$ cat src/rtl/reg_file_mp_if.sv
// Register-file access bus: two write ports, two read ports with pending bits,
// a reserve port and the flattened debug view of every register.
interface reg_file_mp_if #(
    parameter int WIDTH  = 16,
    parameter int ADDR_W = 3
);
    localparam int DEPTH = 2 ** ADDR_W;

    logic                    WriteA;
    logic [ADDR_W-1:0]       SelectA;
    logic [WIDTH-1:0]        datainA;
    logic                    WriteB;
    logic [ADDR_W-1:0]       SelectB;
    logic [WIDTH-1:0]        datainB;
    logic [ADDR_W-1:0]       Aselect;
    logic [ADDR_W-1:0]       Bselect;
    logic [WIDTH-1:0]        Aoutput;
    logic [WIDTH-1:0]        Boutput;
    logic                    Apending;
    logic                    Bpending;
    logic                    Reserve;
    logic [ADDR_W-1:0]       Rselect;
    logic [DEPTH*WIDTH-1:0]  Rall;

    modport master (
        output WriteA, SelectA, datainA, WriteB, SelectB, datainB,
        output Aselect, Bselect, Reserve, Rselect,
        input  Aoutput, Boutput, Apending, Bpending, Rall
    );

    modport slave (
        input  WriteA, SelectA, datainA, WriteB, SelectB, datainB,
        input  Aselect, Bselect, Reserve, Rselect,
        output Aoutput, Boutput, Apending, Bpending, Rall
    );
endinterface

$ cat src/rtl/reg_file_mp.sv
// Two-write/two-read register file with B-priority collisions, optional
// write-to-read forwarding, optional hard-wired zero register and pending bits.
module reg_file_mp #(
    parameter int WIDTH    = 16,
    parameter int ADDR_W   = 3,
    parameter int BYPASS   = 1,
    parameter int ZERO_REG = 0
) (
    input  logic          Clock_50,
    input  logic          Clear_n,
    reg_file_mp_if.slave  bus
);
    localparam int DEPTH = 2 ** ADDR_W;

    logic [DEPTH-1:0][WIDTH-1:0] regs;
    logic [DEPTH-1:0]            pending;
    logic [DEPTH-1:0]            pending_next;
    logic                        we_a;
    logic                        we_b;
    logic                        res_en;

    // Enables are gated by Clear_n so nothing is forwarded while in reset.
    assign we_a   = Clear_n && bus.WriteA  && !((ZERO_REG != 0) && (bus.SelectA == '0));
    assign we_b   = Clear_n && bus.WriteB  && !((ZERO_REG != 0) && (bus.SelectB == '0));
    assign res_en = Clear_n && bus.Reserve && !((ZERO_REG != 0) && (bus.Rselect == '0));

    always_comb begin
        pending_next = pending;
        if (we_a)
            pending_next[bus.SelectA] = 1'b0;
        if (we_b)
            pending_next[bus.SelectB] = 1'b0;
        if (res_en)
            pending_next[bus.Rselect] = 1'b1;
    end

    // Port B is written last so it overrides port A on an address collision.
    always_ff @(posedge Clock_50 or negedge Clear_n) begin
        if (!Clear_n) begin
            regs    <= '0;
            pending <= '0;
        end else begin
            if (we_a)
                regs[bus.SelectA] <= bus.datainA;
            if (we_b)
                regs[bus.SelectB] <= bus.datainB;
            pending <= pending_next;
        end
    end

    always_comb begin
        bus.Aoutput  = regs[bus.Aselect];
        bus.Apending = pending[bus.Aselect];
        if ((ZERO_REG != 0) && (bus.Aselect == '0)) begin
            bus.Aoutput  = '0;
            bus.Apending = 1'b0;
        end else if ((BYPASS != 0) && we_b && (bus.SelectB == bus.Aselect)) begin
            bus.Aoutput  = bus.datainB;
            bus.Apending = 1'b0;
        end else if ((BYPASS != 0) && we_a && (bus.SelectA == bus.Aselect)) begin
            bus.Aoutput  = bus.datainA;
            bus.Apending = 1'b0;
        end
    end

    always_comb begin
        bus.Boutput  = regs[bus.Bselect];
        bus.Bpending = pending[bus.Bselect];
        if ((ZERO_REG != 0) && (bus.Bselect == '0)) begin
            bus.Boutput  = '0;
            bus.Bpending = 1'b0;
        end else if ((BYPASS != 0) && we_b && (bus.SelectB == bus.Bselect)) begin
            bus.Boutput  = bus.datainB;
            bus.Bpending = 1'b0;
        end else if ((BYPASS != 0) && we_a && (bus.SelectA == bus.Bselect)) begin
            bus.Boutput  = bus.datainA;
            bus.Bpending = 1'b0;
        end
    end

    // Debug view shows stored contents only, never forwarded data.
    assign bus.Rall = regs;
endmodule
$ cat src/flat_wrapper.sv
// flat-port wrapper written by rule: the top's interface ports become plain ports
module reg_file_mp_flat 
#(
    parameter int WIDTH    = 16,
    parameter int ADDR_W   = 3,
    parameter int BYPASS   = 1,
    parameter int ZERO_REG = 0
)
  (Clock_50, Clear_n, bus_WriteA, bus_SelectA, bus_datainA, bus_WriteB, bus_SelectB, bus_datainB, bus_Aselect, bus_Bselect, bus_Reserve, bus_Rselect, bus_Aoutput, bus_Boutput, bus_Apending, bus_Bpending, bus_Rall);
  reg_file_mp_if #(.WIDTH(WIDTH), .ADDR_W(ADDR_W)) bus_i ();
  input  logic Clock_50;
  input  logic Clear_n;
  input wire logic [$bits(bus_i.WriteA)-1:0] bus_WriteA;
  input wire logic [$bits(bus_i.SelectA)-1:0] bus_SelectA;
  input wire logic [$bits(bus_i.datainA)-1:0] bus_datainA;
  input wire logic [$bits(bus_i.WriteB)-1:0] bus_WriteB;
  input wire logic [$bits(bus_i.SelectB)-1:0] bus_SelectB;
  input wire logic [$bits(bus_i.datainB)-1:0] bus_datainB;
  input wire logic [$bits(bus_i.Aselect)-1:0] bus_Aselect;
  input wire logic [$bits(bus_i.Bselect)-1:0] bus_Bselect;
  input wire logic [$bits(bus_i.Reserve)-1:0] bus_Reserve;
  input wire logic [$bits(bus_i.Rselect)-1:0] bus_Rselect;
  output wire logic [$bits(bus_i.Aoutput)-1:0] bus_Aoutput;
  output wire logic [$bits(bus_i.Boutput)-1:0] bus_Boutput;
  output wire logic [$bits(bus_i.Apending)-1:0] bus_Apending;
  output wire logic [$bits(bus_i.Bpending)-1:0] bus_Bpending;
  output wire logic [$bits(bus_i.Rall)-1:0] bus_Rall;
  assign bus_i.WriteA = bus_WriteA;
  assign bus_i.SelectA = bus_SelectA;
  assign bus_i.datainA = bus_datainA;
  assign bus_i.WriteB = bus_WriteB;
  assign bus_i.SelectB = bus_SelectB;
  assign bus_i.datainB = bus_datainB;
  assign bus_i.Aselect = bus_Aselect;
  assign bus_i.Bselect = bus_Bselect;
  assign bus_i.Reserve = bus_Reserve;
  assign bus_i.Rselect = bus_Rselect;
  assign bus_Aoutput = bus_i.Aoutput;
  assign bus_Boutput = bus_i.Boutput;
  assign bus_Apending = bus_i.Apending;
  assign bus_Bpending = bus_i.Bpending;
  assign bus_Rall = bus_i.Rall;
  reg_file_mp #(.WIDTH(WIDTH), .ADDR_W(ADDR_W), .BYPASS(BYPASS), .ZERO_REG(ZERO_REG)) u_core (.Clock_50(Clock_50), .Clear_n(Clear_n), .bus(bus_i));
endmodule
$ cat config.mk
export PLATFORM = ihp-sg13g2
export DESIGN_NAME = reg_file_mp_flat
export DESIGN_NICKNAME = d
export VERILOG_FILES = /design/src/rtl/reg_file_mp_if.sv /design/src/rtl/reg_file_mp.sv /design/src/flat_wrapper.sv
export SDC_FILE = /design/constraint.sdc
export NUM_CORES = 1
export LEC_CHECK = 0
export BUFFER_PORTS_ARGS = -buffer_cell sg13g2_buf_2
export CAP_MARGIN = 20
export CORE_ASPECT_RATIO = 0.7
export CORE_MARGIN = 30
export CORE_UTILIZATION = 52
export DETAILED_ROUTE_END_ITERATION = 12
export GPL_TIMING_DRIVEN = 0
export PLACE_DENSITY = 0.77
export SYNTH_ARGS = -nofsm -noshare
export SYNTH_HDL_FRONTEND = slang
export SYNTH_SLANG_ARGS = --single-unit
$ cat constraint.sdc
create_clock -name Clock_50 -period 0.95 [get_ports Clock_50]
set_input_delay 0.0475 -clock Clock_50 [delete_from_list [all_inputs] [get_ports Clock_50]]
set_output_delay 0.0475 -clock Clock_50 [all_outputs]
set_load 0.01 [all_outputs]
==> results.py, run 1 <==
metrics = {
    "status": {
        "status": "complete, but fails checks",
        "violations": "max-fanout violations, negative setup slack",
    },
    "synth": {
        "synth.cell_area_sq_um": 18400,
        "yosysWarnings": 1,
        "synth_cell_types": 30,
        "synth_simple_gate_area_share_pct": 5.80,
        "synth_compound_area_share_pct": 3.88,
        "ys_ff_latch": 136,
        "yosys.area_share.xor_xnor_pct": 0.948,
        "synth-seq-area-share_pct": 36.3,
        "synthCells": 811,
        "synthesis.nets": 863,
        "synthMuxAreaShare_pct": 42.6,
        "synth_comb_area_leader": "multiplexers",
        "syn_avg_cell_area_sq_um": 22.7,
    },
    "power": {
        "p_clk_share_pct": 28.6,
        "power_density_nw_per_um2": 1010,
        "seqPwrFrac_pct": 42.6,
        "p_comb_share_pct": 28.8,
        "switching_share_pct": 25.2,
        "irDropWorstVdd_mv": 20.1,
        "switchingPower_mw": 6.44,
        "p_int_mw": 19.1,
        "leakage_nw": 892,
    },
    "clock_tree": {
        "clock_sink_count": 136,
        "root_buffer": "buf_8",
        "cts_tree": "built",
        "insertion_delay_ps": 370,
        "cts-htree-levels": 5,
        "cts_inserted_buffers": 49,
        "cts_max_path_buffers": 3,
        "clk_pin_slew_ps": 30,
    },
    "worst_setup_path": {
        "start_kind": "flop",
        "required_ps": 900,
        "cp_data_arrival_time_ps": 1300,
        "critPathCaptureType": "output port",
        "cp_max_fo": 4,
        "rrSetupSlack_ps": 260,
        "path_class": "reg2out",
        "cp_num_buf_inv": 1,
        "cpLargestDelayFamily": "multiplexers",
        "slowest_delay_ps": 210,
        "crit_chain": "mux4_1, mux2_1, nor2_2, o21ai_1, buf_2",
        "slowest_stage": "dfrbpq_2",
    },
    "sta": {
        "setup_violations": 34,
        "min_period_ps": 1350,
        "clock_skew_ps": 0,
        "final_hold_viol_count": 0,
        "post-route-period-util_pct": 142,
        "slew_viol_final": 0,
        "grt_setup_unrepaired": "yes",
        "relSlewSlack_pct": 88.3,
        "tightest_slew_ps": 295,
        "whs_ps": 18.1,
        "finalWorstSetupSlack_ps": -401,
        "max_freq_mhz": 740,
        "drv_fanout": 1,
    },
    "route": {
        "drt_iter0_markers": 988,
        "top_layer_used": "Metal5",
        "wl_metal4_um": 5540,
        "viasPerCell": 7.26,
        "drt-total-wl_um": 65800,
        "wl_metal3_um": 31300,
        "drcViolationCount": 0,
        "vias": 9426,
        "drt_first_pass_iters": 5,
        "ant_nets": 0,
        "wire_per_inst_um": 50.6,
        "wl_metal2_um": 28700,
    },
    "grt": {
        "grt_max_degree": 17,
        "grt.overflow.total": 0,
        "grt_pass1_vias": 9292,
        "grt.total_usage_pct": 13.2,
        "antenna_found_initial": 0,
        "grt_pass1_wl_um": 88000,
    },
    "cells_and_area": {
        "seq_area_sq_um": 6880,
        "synthToLayoutAreaGrowth_pct": 37.1,
        "nNetsFinal": 1345,
        "multi_input_area_sq_um": 9930,
        "fillers": 1349,
        "drive_above_1_share_pct": 43.3,
        "antenna_cells": 0,
    },
    "flow_run": {
        "drv_cap": 0,
    },
    "floorplanning": {
        "start_util_pct": 52.9,
        "core_area_sq_um": 34700,
        "num_rows": 41,
        "die_w_um": 285,
        "die_area_sq_um": 61900,
        "nWellTaps": 0,
        "io_pins": 214,
        "die_height_um": 217,
    },
    "place": {
        "dpl_worst_slack_ps": -1340,
        "numPortBuffers": 171,
        "place.gp.congestion": 0.592,
        "dp_hpwl_um": 45400,
    },
    "worst_hold_path": {
        "hold_path.class": "in2async",
    },
}
[path summary, 6_finish.rpt]
check / startpoint / to / cells after the start
min reg2reg: u_core.pending[6]$_DFF_PN0_ / u_core.pending[6]$_DFF_PN0_ / 1
min in group Clock_50: bus_datainA[3] / u_core.bus.Rall[67]$_DFF_PN0_ / 3
max in group asynchronous: Clear_n / u_core.bus.Rall[29]$_DFF_PN0_ / 5
min: Clear_n / u_core.pending[7]$_DFF_PN0_ / 2
max reg2reg: u_core.bus.Rall[124]$_DFF_PN0_ / u_core.bus.Rall[124]$_DFF_PN0_ / 4
max: u_core.bus.Rall[107]$_DFF_PN0_ / bus_Boutput[11] / 5
[area by class of cell]
type,instances,area share [%]
Timing Repair Buffer,432,18.9
Multi-Input combinational cell,566,39.4
Clock buffer,49,5.97
Sequential cell,136,27.3
Clock inverter,8,0.173
Buffer,108,8.20
[synthesized netlist by cell type, drive strengths merged]
cell type  instances  area (sq um)
nand2b             6          59.9
mux4              68          2590
or2                3          27.2
a21oi              2          18.1
o21ai             71           644
and4               4          58.1
nand3b             2          25.4
nor3              11           129
mux2             288          5240
dfrbpq           136          6660
and2               2          18.1
nor2              44           330
nor4               2          43.5
nand4              4          43.5
nand2             37           272
nand3              3          27.2
or3                1          12.7
buf              109          1930
a21o               4          50.8
xnor2             12           174
nor2b              2          18.1
[kinds of logic after synthesis]
family | after synthesis
mux | 356
flops | 136
simple gates | 121
buf+inv | 109
compound gates | 77
xor+xnor | 12
[power by group through the flow]
stage / combinational (mW) / clock (mW) / sequential [mW]
after detailed placement: 6.33 / 0 / 10.6
after floorplan: 3.50 / 0 / 10.6
after CTS: 7.04 / 7.20 / 10.8
final: 7.36 / 7.30 / 10.9
after global placement: 6.09 / 0 / 10.6
after global routing: 7.80 / 7.53 / 11.0
[sequential cells by signal (all words and copies together), names as in the netlist]
signal,cells
u_core.bus.Rall,128
u_core.pending,8
[per-stage QoR]
stage | area, sq um | utilization, % | cells | total power, mW | TNS (ps)
finish | 25200 | 72.5 | 1299 | 25.5 | -9360
global route | 25200 | 72.5 | 1299 | 26.3 | -11750
CTS | 24700 | 71.1 | 1270 | 25.0 | -9050
detailed placement | 20700 | 59.5 | 1083 | 17.0 | -193100
global placement | 19900 | 57.4 | 982 | 16.7 | -442300
floorplan | 18400 | - | 811 | 14.1 | 0
[cells in the final DEF (no fill, tap or decap), types with 5 or more instances in the layout]
cell	n
nor2_2	30
dfrbpq_2	121
buf_2	201
dfrbpq_1	15
nand2b_1	5
mux2_1	281
buf_4	42
xnor2_1	12
o21ai_1	71
buf_8	110
buf_16	32
inv_1	8
buf_1	163
nand2_1	35
mux2_2	7
dlygate4sd3_1	41
nor3_2	8
nor2_1	14
mux4_1	68
[routing by layer]
metal	up-vias	track usage [%]
Metal5	-	0
Metal3	673	23.3
Metal2	4582	29.0
Metal1	4140	-
Metal4	31	1.19
[what timing repair did]
action,CTS,global route
hold buffers,40,2
endpoints found under the setup margin,170,108
pin swaps,39,29
hold endpoints to repair,40,1
setup buffers,91,31
resized for setup,275,45
gates cloned,0,0
(Power assumes the default switching activity.)
==> run 2, diff against run 1 <==
--- a/config.mk
+++ b/config.mk
@@ -9,10 +9,11 @@
 export CAP_MARGIN = 20
 export CORE_ASPECT_RATIO = 0.7
 export CORE_MARGIN = 30
-export CORE_UTILIZATION = 52
+export CORE_UTILIZATION = 53
+export CTS_BUF_LIST = sg13g2_buf_8
 export DETAILED_ROUTE_END_ITERATION = 12
 export GPL_TIMING_DRIVEN = 0
-export PLACE_DENSITY = 0.77
+export PLACE_DENSITY = 0.78
 export SYNTH_ARGS = -nofsm -noshare
 export SYNTH_HDL_FRONTEND = slang
 export SYNTH_SLANG_ARGS = --single-unit
==> run 2 against run 1 <==
Effect of this change:
- the flow still finishes with violations (max-fanout violations, negative setup slack)
- global-route usage up 0.94 points
- clock skew unchanged
- first-iteration DRC count up 37%
- wire length up 14%
- die area down 1.4%
- setup slack worse by 0.76 ps
- critical path type unchanged
- critical endpoint is now bus_Aoutput[14]
==> results.py, run 2 (synthesized netlist as in run 1, its figures left out) <==
metrics = {
    "sta": {
        "drv_fanout": 1,
        "min_period_ps": 1350,
        "clock_skew_ps": 0,
        "finalWorstSetupSlack_ps": -401,
        "relSlewSlack_pct": 88.8,
        "max_freq_mhz": 740,
        "slew_viol_final": 0,
        "tightest_slew_ps": 281,
        "final_hold_viol_count": 0,
        "grt_setup_unrepaired": "yes",
        "post-route-period-util_pct": 142,
        "setup_violations": 55,
    },
    "cells_and_area": {
        "most-common-layout-cells": "mux2_1 (281), buf_2 (197), buf_1 (182)",
        "largest_register_ffs": 128,
        "nNetsFinal": 1359,
        "synthToLayoutAreaGrowth_pct": 41.1,
        "fin_cells": 1313,
        "antenna_cells": 0,
        "drive_above_1_share_pct": 44.4,
        "final_common_cell": "mux2_1",
    },
    "power": {
        "power_density_nw_per_um2": 962,
        "leakage_nw": 874,
        "irDropWorstVdd_mv": 11.1,
    },
    "worst_setup_path": {
        "start_kind": "flop",
        "cp_max_fo": 4,
        "critPathCaptureType": "output port",
        "rrSetupSlack_ps": -170,
        "r2r-start": "u_core.pending[3]$_DFF_PN0_",
        "r2r-end": "u_core.pending[3]$_DFF_PN0_",
        "required_ps": 900,
        "cp_data_arrival_time_ps": 1300,
        "crit_chain": "mux4_1, mux2_1, nor2_2, o21ai_1, buf_2",
        "path_class": "reg2out",
        "r2r.worst_path.cells": 11,
        "slowest_stage": "dfrbpq_2",
        "slowest_delay_ps": 220,
    },
    "floorplanning": {
        "io_pins": 214,
        "core_area_sq_um": 34400,
        "nWellTaps": 0,
        "die_w_um": 283,
        "die_height_um": 216,
        "start_util_pct": 53.4,
        "die_area_sq_um": 61000,
        "num_rows": 41,
    },
    "route": {
        "drcViolationCount": 0,
        "drt_iter0_markers": 1350,
        "drt-total-wl_um": 74700,
        "wire_per_inst_um": 56.9,
        "top_layer_used": "Metal5",
        "viasPerCell": 8.04,
        "wl_metal2_um": 30300,
        "ant_nets": 0,
        "drt_first_pass_iters": 7,
        "wl_metal3_um": 33100,
        "vias": 10600,
        "wl_metal4_um": 10600,
    },
    "place": {
        "place_inst": 1081,
        "numPortBuffers": 171,
        "place.gp.congestion": 0.582,
        "dpl_worst_slack_ps": -1340,
        "dp_hpwl_um": 44800,
    },
    "grt": {
        "grt.overflow.total": 0,
        "grt_pass1_vias": 9299,
        "grt_max_degree": 17,
        "grt_pass1_wl_um": 91800,
        "grt.total_usage_pct": 14.2,
        "antenna_found_initial": 0,
    },
    "worst_hold_path": {
        "hold_end": "u_core.bus.Rall[87]$_DFF_PN0_",
        "holdPathStages": 3,
        "hp-start": "bus_datainA[7]",
        "hold_path.class": "in2reg",
    },
    "clock_tree": {
        "root_buffer": "buf_8",
        "cts_max_path_buffers": 3,
        "clk_pin_slew_ps": 30,
        "cts_tree": "built",
        "cts-htree-levels": 5,
        "clock_sink_count": 136,
        "insertion_delay_ps": 320,
        "cts_inserted_buffers": 49,
    },
    "status": {
        "status": "complete, but fails checks",
        "violations": "max-fanout violations, negative setup slack",
    },
    "flow_run": {
        "drv_cap": 0,
    },
}
-- run 2: layout make-up --
type                            instances  area [sq um]
Clock buffer                           49          1160
Clock inverter                          8          43.5
Buffer                                108          2250
Sequential cell                       136          6890
Timing Repair Buffer                  446          5650
Fill cell                            1163          8510
Multi-Input combinational cell        566          9940
-- run 2: repair_timing --
action | CTS | global route
resized for setup | 342 | 76
pin swaps | 47 | 41
hold buffers | 21 | 1
setup buffers | 90 | 68
endpoints found under the setup margin | 170 | 150
hold endpoints to repair | 36 | 1
-- run 2: worst max-delay path: cells and delay by family (launching register included) --
| kind | cells | cell delay, ps |
|---|---|---|
| multiplexers | 2 | 380 |
| AO/OA/AOI/OAI | 1 | 170 |
| AND/OR/NAND/NOR | 1 | 60 |
| buffers and inverters | 1 | 150 |
| flip-flops | 1 | 220 |
-- run 2: metal layers --
| metal | GRT usage [%] | vias up |
|---|---|---|
| Metal1 | - | 4181 |
| Metal2 | 31.9 | 5113 |
| Metal3 | 23.9 | 1180 |
| Metal4 | 2.04 | 82 |
| Metal5 | 0 | - |
-- run 2: how the worst max path moves through the flow --
| stage | from | to | depth (start not counted) |
|---|---|---|---|
| finish | u_core.bus.Rall[46]$_DFF_PN0_ | bus_Aoutput[14] | 5 |
| global route | u_core.bus.Rall[46]$_DFF_PN0_ | bus_Boutput[14] | 5 |
| CTS | u_core.bus.Rall[81]$_DFF_PN0_ | bus_Boutput[1] | 5 |
| detailed placement | Clear_n | u_core.bus.Rall[29]$_DFF_PN0_ | 13 |
| global placement | Clear_n | bus_Boutput[14] | 9 |
| floorplan | bus_SelectA[0] | u_core.bus.Rall[22]$_DFF_PN0_ | 8 |
-- run 2: through the flow --
stage / area [sq um] / total power, mW / hold WS [ps] / TNS, ps / utilization, %
6_report: 25900 / 25.0 / 18.1 / -9930 / 75.3
5_1_grt: 25900 / 25.5 / 0.505 / -11380 / 75.3
4_1_cts: 24900 / 23.5 / 3.73 / -8380 / 72.2
3_5_place_dp: 20600 / 17.0 / 260 / -189600 / 59.9
3_3_place_gp: 19900 / 16.7 / 265 / -442900 / 57.9
2_1_floorplan: 18400 / 14.1 / 145 / 0 / -
-- run 2: where the power goes --
part           internal [mW]  switching [mW]
logic                   4.27            3.58
clock network           3.80            2.20
registers               9.93            1.18
==> run 3, diff against run 2 <==
--- a/config.mk
+++ b/config.mk
@@ -6,14 +6,13 @@
 export NUM_CORES = 1
 export LEC_CHECK = 0
 export BUFFER_PORTS_ARGS = -buffer_cell sg13g2_buf_2
-export CAP_MARGIN = 20
 export CORE_ASPECT_RATIO = 0.7
 export CORE_MARGIN = 30
-export CORE_UTILIZATION = 53
+export CORE_UTILIZATION = 30
 export CTS_BUF_LIST = sg13g2_buf_8
 export DETAILED_ROUTE_END_ITERATION = 12
 export GPL_TIMING_DRIVEN = 0
-export PLACE_DENSITY = 0.78
+export PLACE_DENSITY = 0.48
 export SYNTH_ARGS = -nofsm -noshare
 export SYNTH_HDL_FRONTEND = slang
 export SYNTH_SLANG_ARGS = --single-unit
==> run 3 against run 2 <==
Effect of this change:
- the run still ends with max-fanout violations, negative setup slack unresolved
- via count is 20% lower
- core utilization is 33 points lower
- design area is 2.6% lower
- wire length is 3.1% lower
- combinational power is 6.9% lower
- count of clock-buffer cells in the layout stayed put
- clock skew stayed put
- cell count is 2.1% lower
- hold slack better by 7.0 ps
- die area is 56% higher
- critical path type unchanged
- largest cell class unchanged
- largest power group unchanged
==> results.py, run 3 (synthesized netlist as in run 1, its figures left out) <==
metrics = {
    "status": {
        "status": "complete, but fails checks",
        "violations": "max-fanout violations, negative setup slack",
    },
    "clock_tree": {
        "cts_tree": "built",
        "cts-htree-levels": 5,
        "cts_max_path_buffers": 3,
        "insertion_delay_ps": 310,
        "clk_pin_slew_ps": 20,
        "root_buffer": "buf_8",
        "clock_sink_count": 136,
        "cts_inserted_buffers": 49,
    },
    "place": {
        "numPortBuffers": 171,
        "dp_hpwl_um": 53300,
        "place_inst": 1081,
        "placed_area_sq_um": 20600,
        "place.gp.congestion": 0.547,
    },
    "worst_setup_path": {
        "critPathCaptureType": "output port",
        "path_class": "reg2out",
        "required_ps": 900,
        "start_kind": "flop",
        "cp_data_arrival_time_ps": 1260,
        "cp_max_fo": 4,
    },
    "floorplanning": {
        "die_height_um": 267,
        "core_area_sq_um": 60300,
        "start_util_pct": 30.5,
        "nWellTaps": 0,
        "io_pins": 214,
        "num_rows": 54,
        "die_area_sq_um": 95000,
        "die_w_um": 356,
    },
    "cells_and_area": {
        "stdcell_area_sq_um": 25200,
        "most-common-layout-cells": "mux2_1 (281), buf_2 (203), buf_1 (149)",
        "seq_area_sq_um": 6880,
        "largest_register_ffs": 128,
        "synthToLayoutAreaGrowth_pct": 37.4,
        "drive_above_1_share_pct": 44.6,
        "fillers": 3635,
        "final_common_cell": "mux2_1",
        "antenna_cells": 0,
        "multi_input_area_sq_um": 9920,
        "nNetsFinal": 1332,
        "fin_cells": 1286,
    },
    "route": {
        "vias": 8481,
        "wire_per_inst_um": 56.3,
        "drt_first_pass_iters": 4,
        "drcViolationCount": 0,
        "drt-total-wl_um": 72400,
        "viasPerCell": 6.59,
        "drt_iter0_markers": 576,
        "ant_nets": 0,
    },
    "sta": {
        "drv_fanout": 1,
        "setup_violations": 34,
        "slew_viol_final": 0,
        "finalWorstSetupSlack_ps": -362,
        "grt_setup_unrepaired": "yes",
        "min_period_ps": 1310,
        "tightest_slew_ps": 299,
        "relSlewSlack_pct": 88.1,
        "clock_skew_ps": 0,
        "post-route-period-util_pct": 138,
        "final_hold_viol_count": 0,
        "max_freq_mhz": 762,
        "final.setup.tns_ps": -7530,
    },
    "grt": {
        "grt_max_degree": 17,
        "antenna_found_initial": 0,
        "grt_pass1_vias": 8865,
        "grt.overflow.total": 0,
        "grt_pass1_wl_um": 95100,
        "grt.total_usage_pct": 9.64,
    },
    "power": {
        "leakage_nw": 2430,
        "irDropWorstVdd_mv": 23.3,
        "power_density_nw_per_um2": 953,
    },
    "flow_run": {
        "drv_cap": 0,
    },
    "worst_hold_path": {
        "hold_path.class": "in2reg",
    },
}
[run 3: cell types whose count changed in the layout (fill, tap and decap cells not counted), moves of 6 or more]
cell / change
buf_2: +6
buf_8: +13
nor2_1: +8
nor2_2: -8
buf_16: -19
buf_1: -33
[run 3: repair_timing]
action,CTS,global route
endpoints found under the hold margin,37,1
setup buffers,80,48
gates resized for setup,311,68
pin swaps,39,42
hold buffers,23,2
setup endpoints to repair,186,88
[run 3: critical path, stage by stage, from the launching register on]
cell      delay [ps]
dfrbpq_2         200
mux4_1           190
mux2_1           120
nor2_2            30
o21ai_1          240
buf_2            170
[run 3: cell type report]
cell class,instances,area share (%)
clock inverters,8,0.172
plain buffers,108,8.31
multi-input cells,566,39.3
flip-flops and latches,136,27.3
clock buffers,49,4.58
repair buffers,419,20.4
[run 3: final timing paths]
path	startpoint	end	slack, ps	cells after the start
worst min register to register	u_core.pending[1]$_DFF_PN0_	u_core.pending[1]$_DFF_PN0_	320	1
worst max register to register	u_core.bus.Rall[62]$_DFF_PN0_	u_core.bus.Rall[62]$_DFF_PN0_	270	4
worst min-delay path	bus_datainA[9]	u_core.bus.Rall[105]$_DFF_PN0_	30	3
min in group asynchronous	Clear_n	u_core.pending[4]$_DFF_PN0_	190	3
max in group asynchronous	Clear_n	u_core.bus.Rall[8]$_DFF_PN0_	70	5
worst max-delay path	u_core.bus.Rall[107]$_DFF_PN0_	bus_Boutput[11]	-360	5
[run 3: metrics by stage]
stage	utilization, %	total power [mW]	setup slack (ps)	hold WS [ps]
floorplan	-	14.1	23.9	145
global placement	33.1	17.1	-2220	275
detailed placement	34.3	17.2	-1400	262
CTS	40.8	23.8	-343	0.185
global route	41.9	25.0	-409	2.30
finish	41.9	24.1	-362	25.1
[run 3: layer usage]
metal   track usage, %  wire [um]
Metal2            20.3      33500
Metal3            18.1      36900
Metal4           0.326       1930
Metal5               0          0
[run 3: power by group]
part	internal (mW)	switching [mW]
registers	9.92	0.929
logic	4.14	3.17
clock network	3.80	2.10
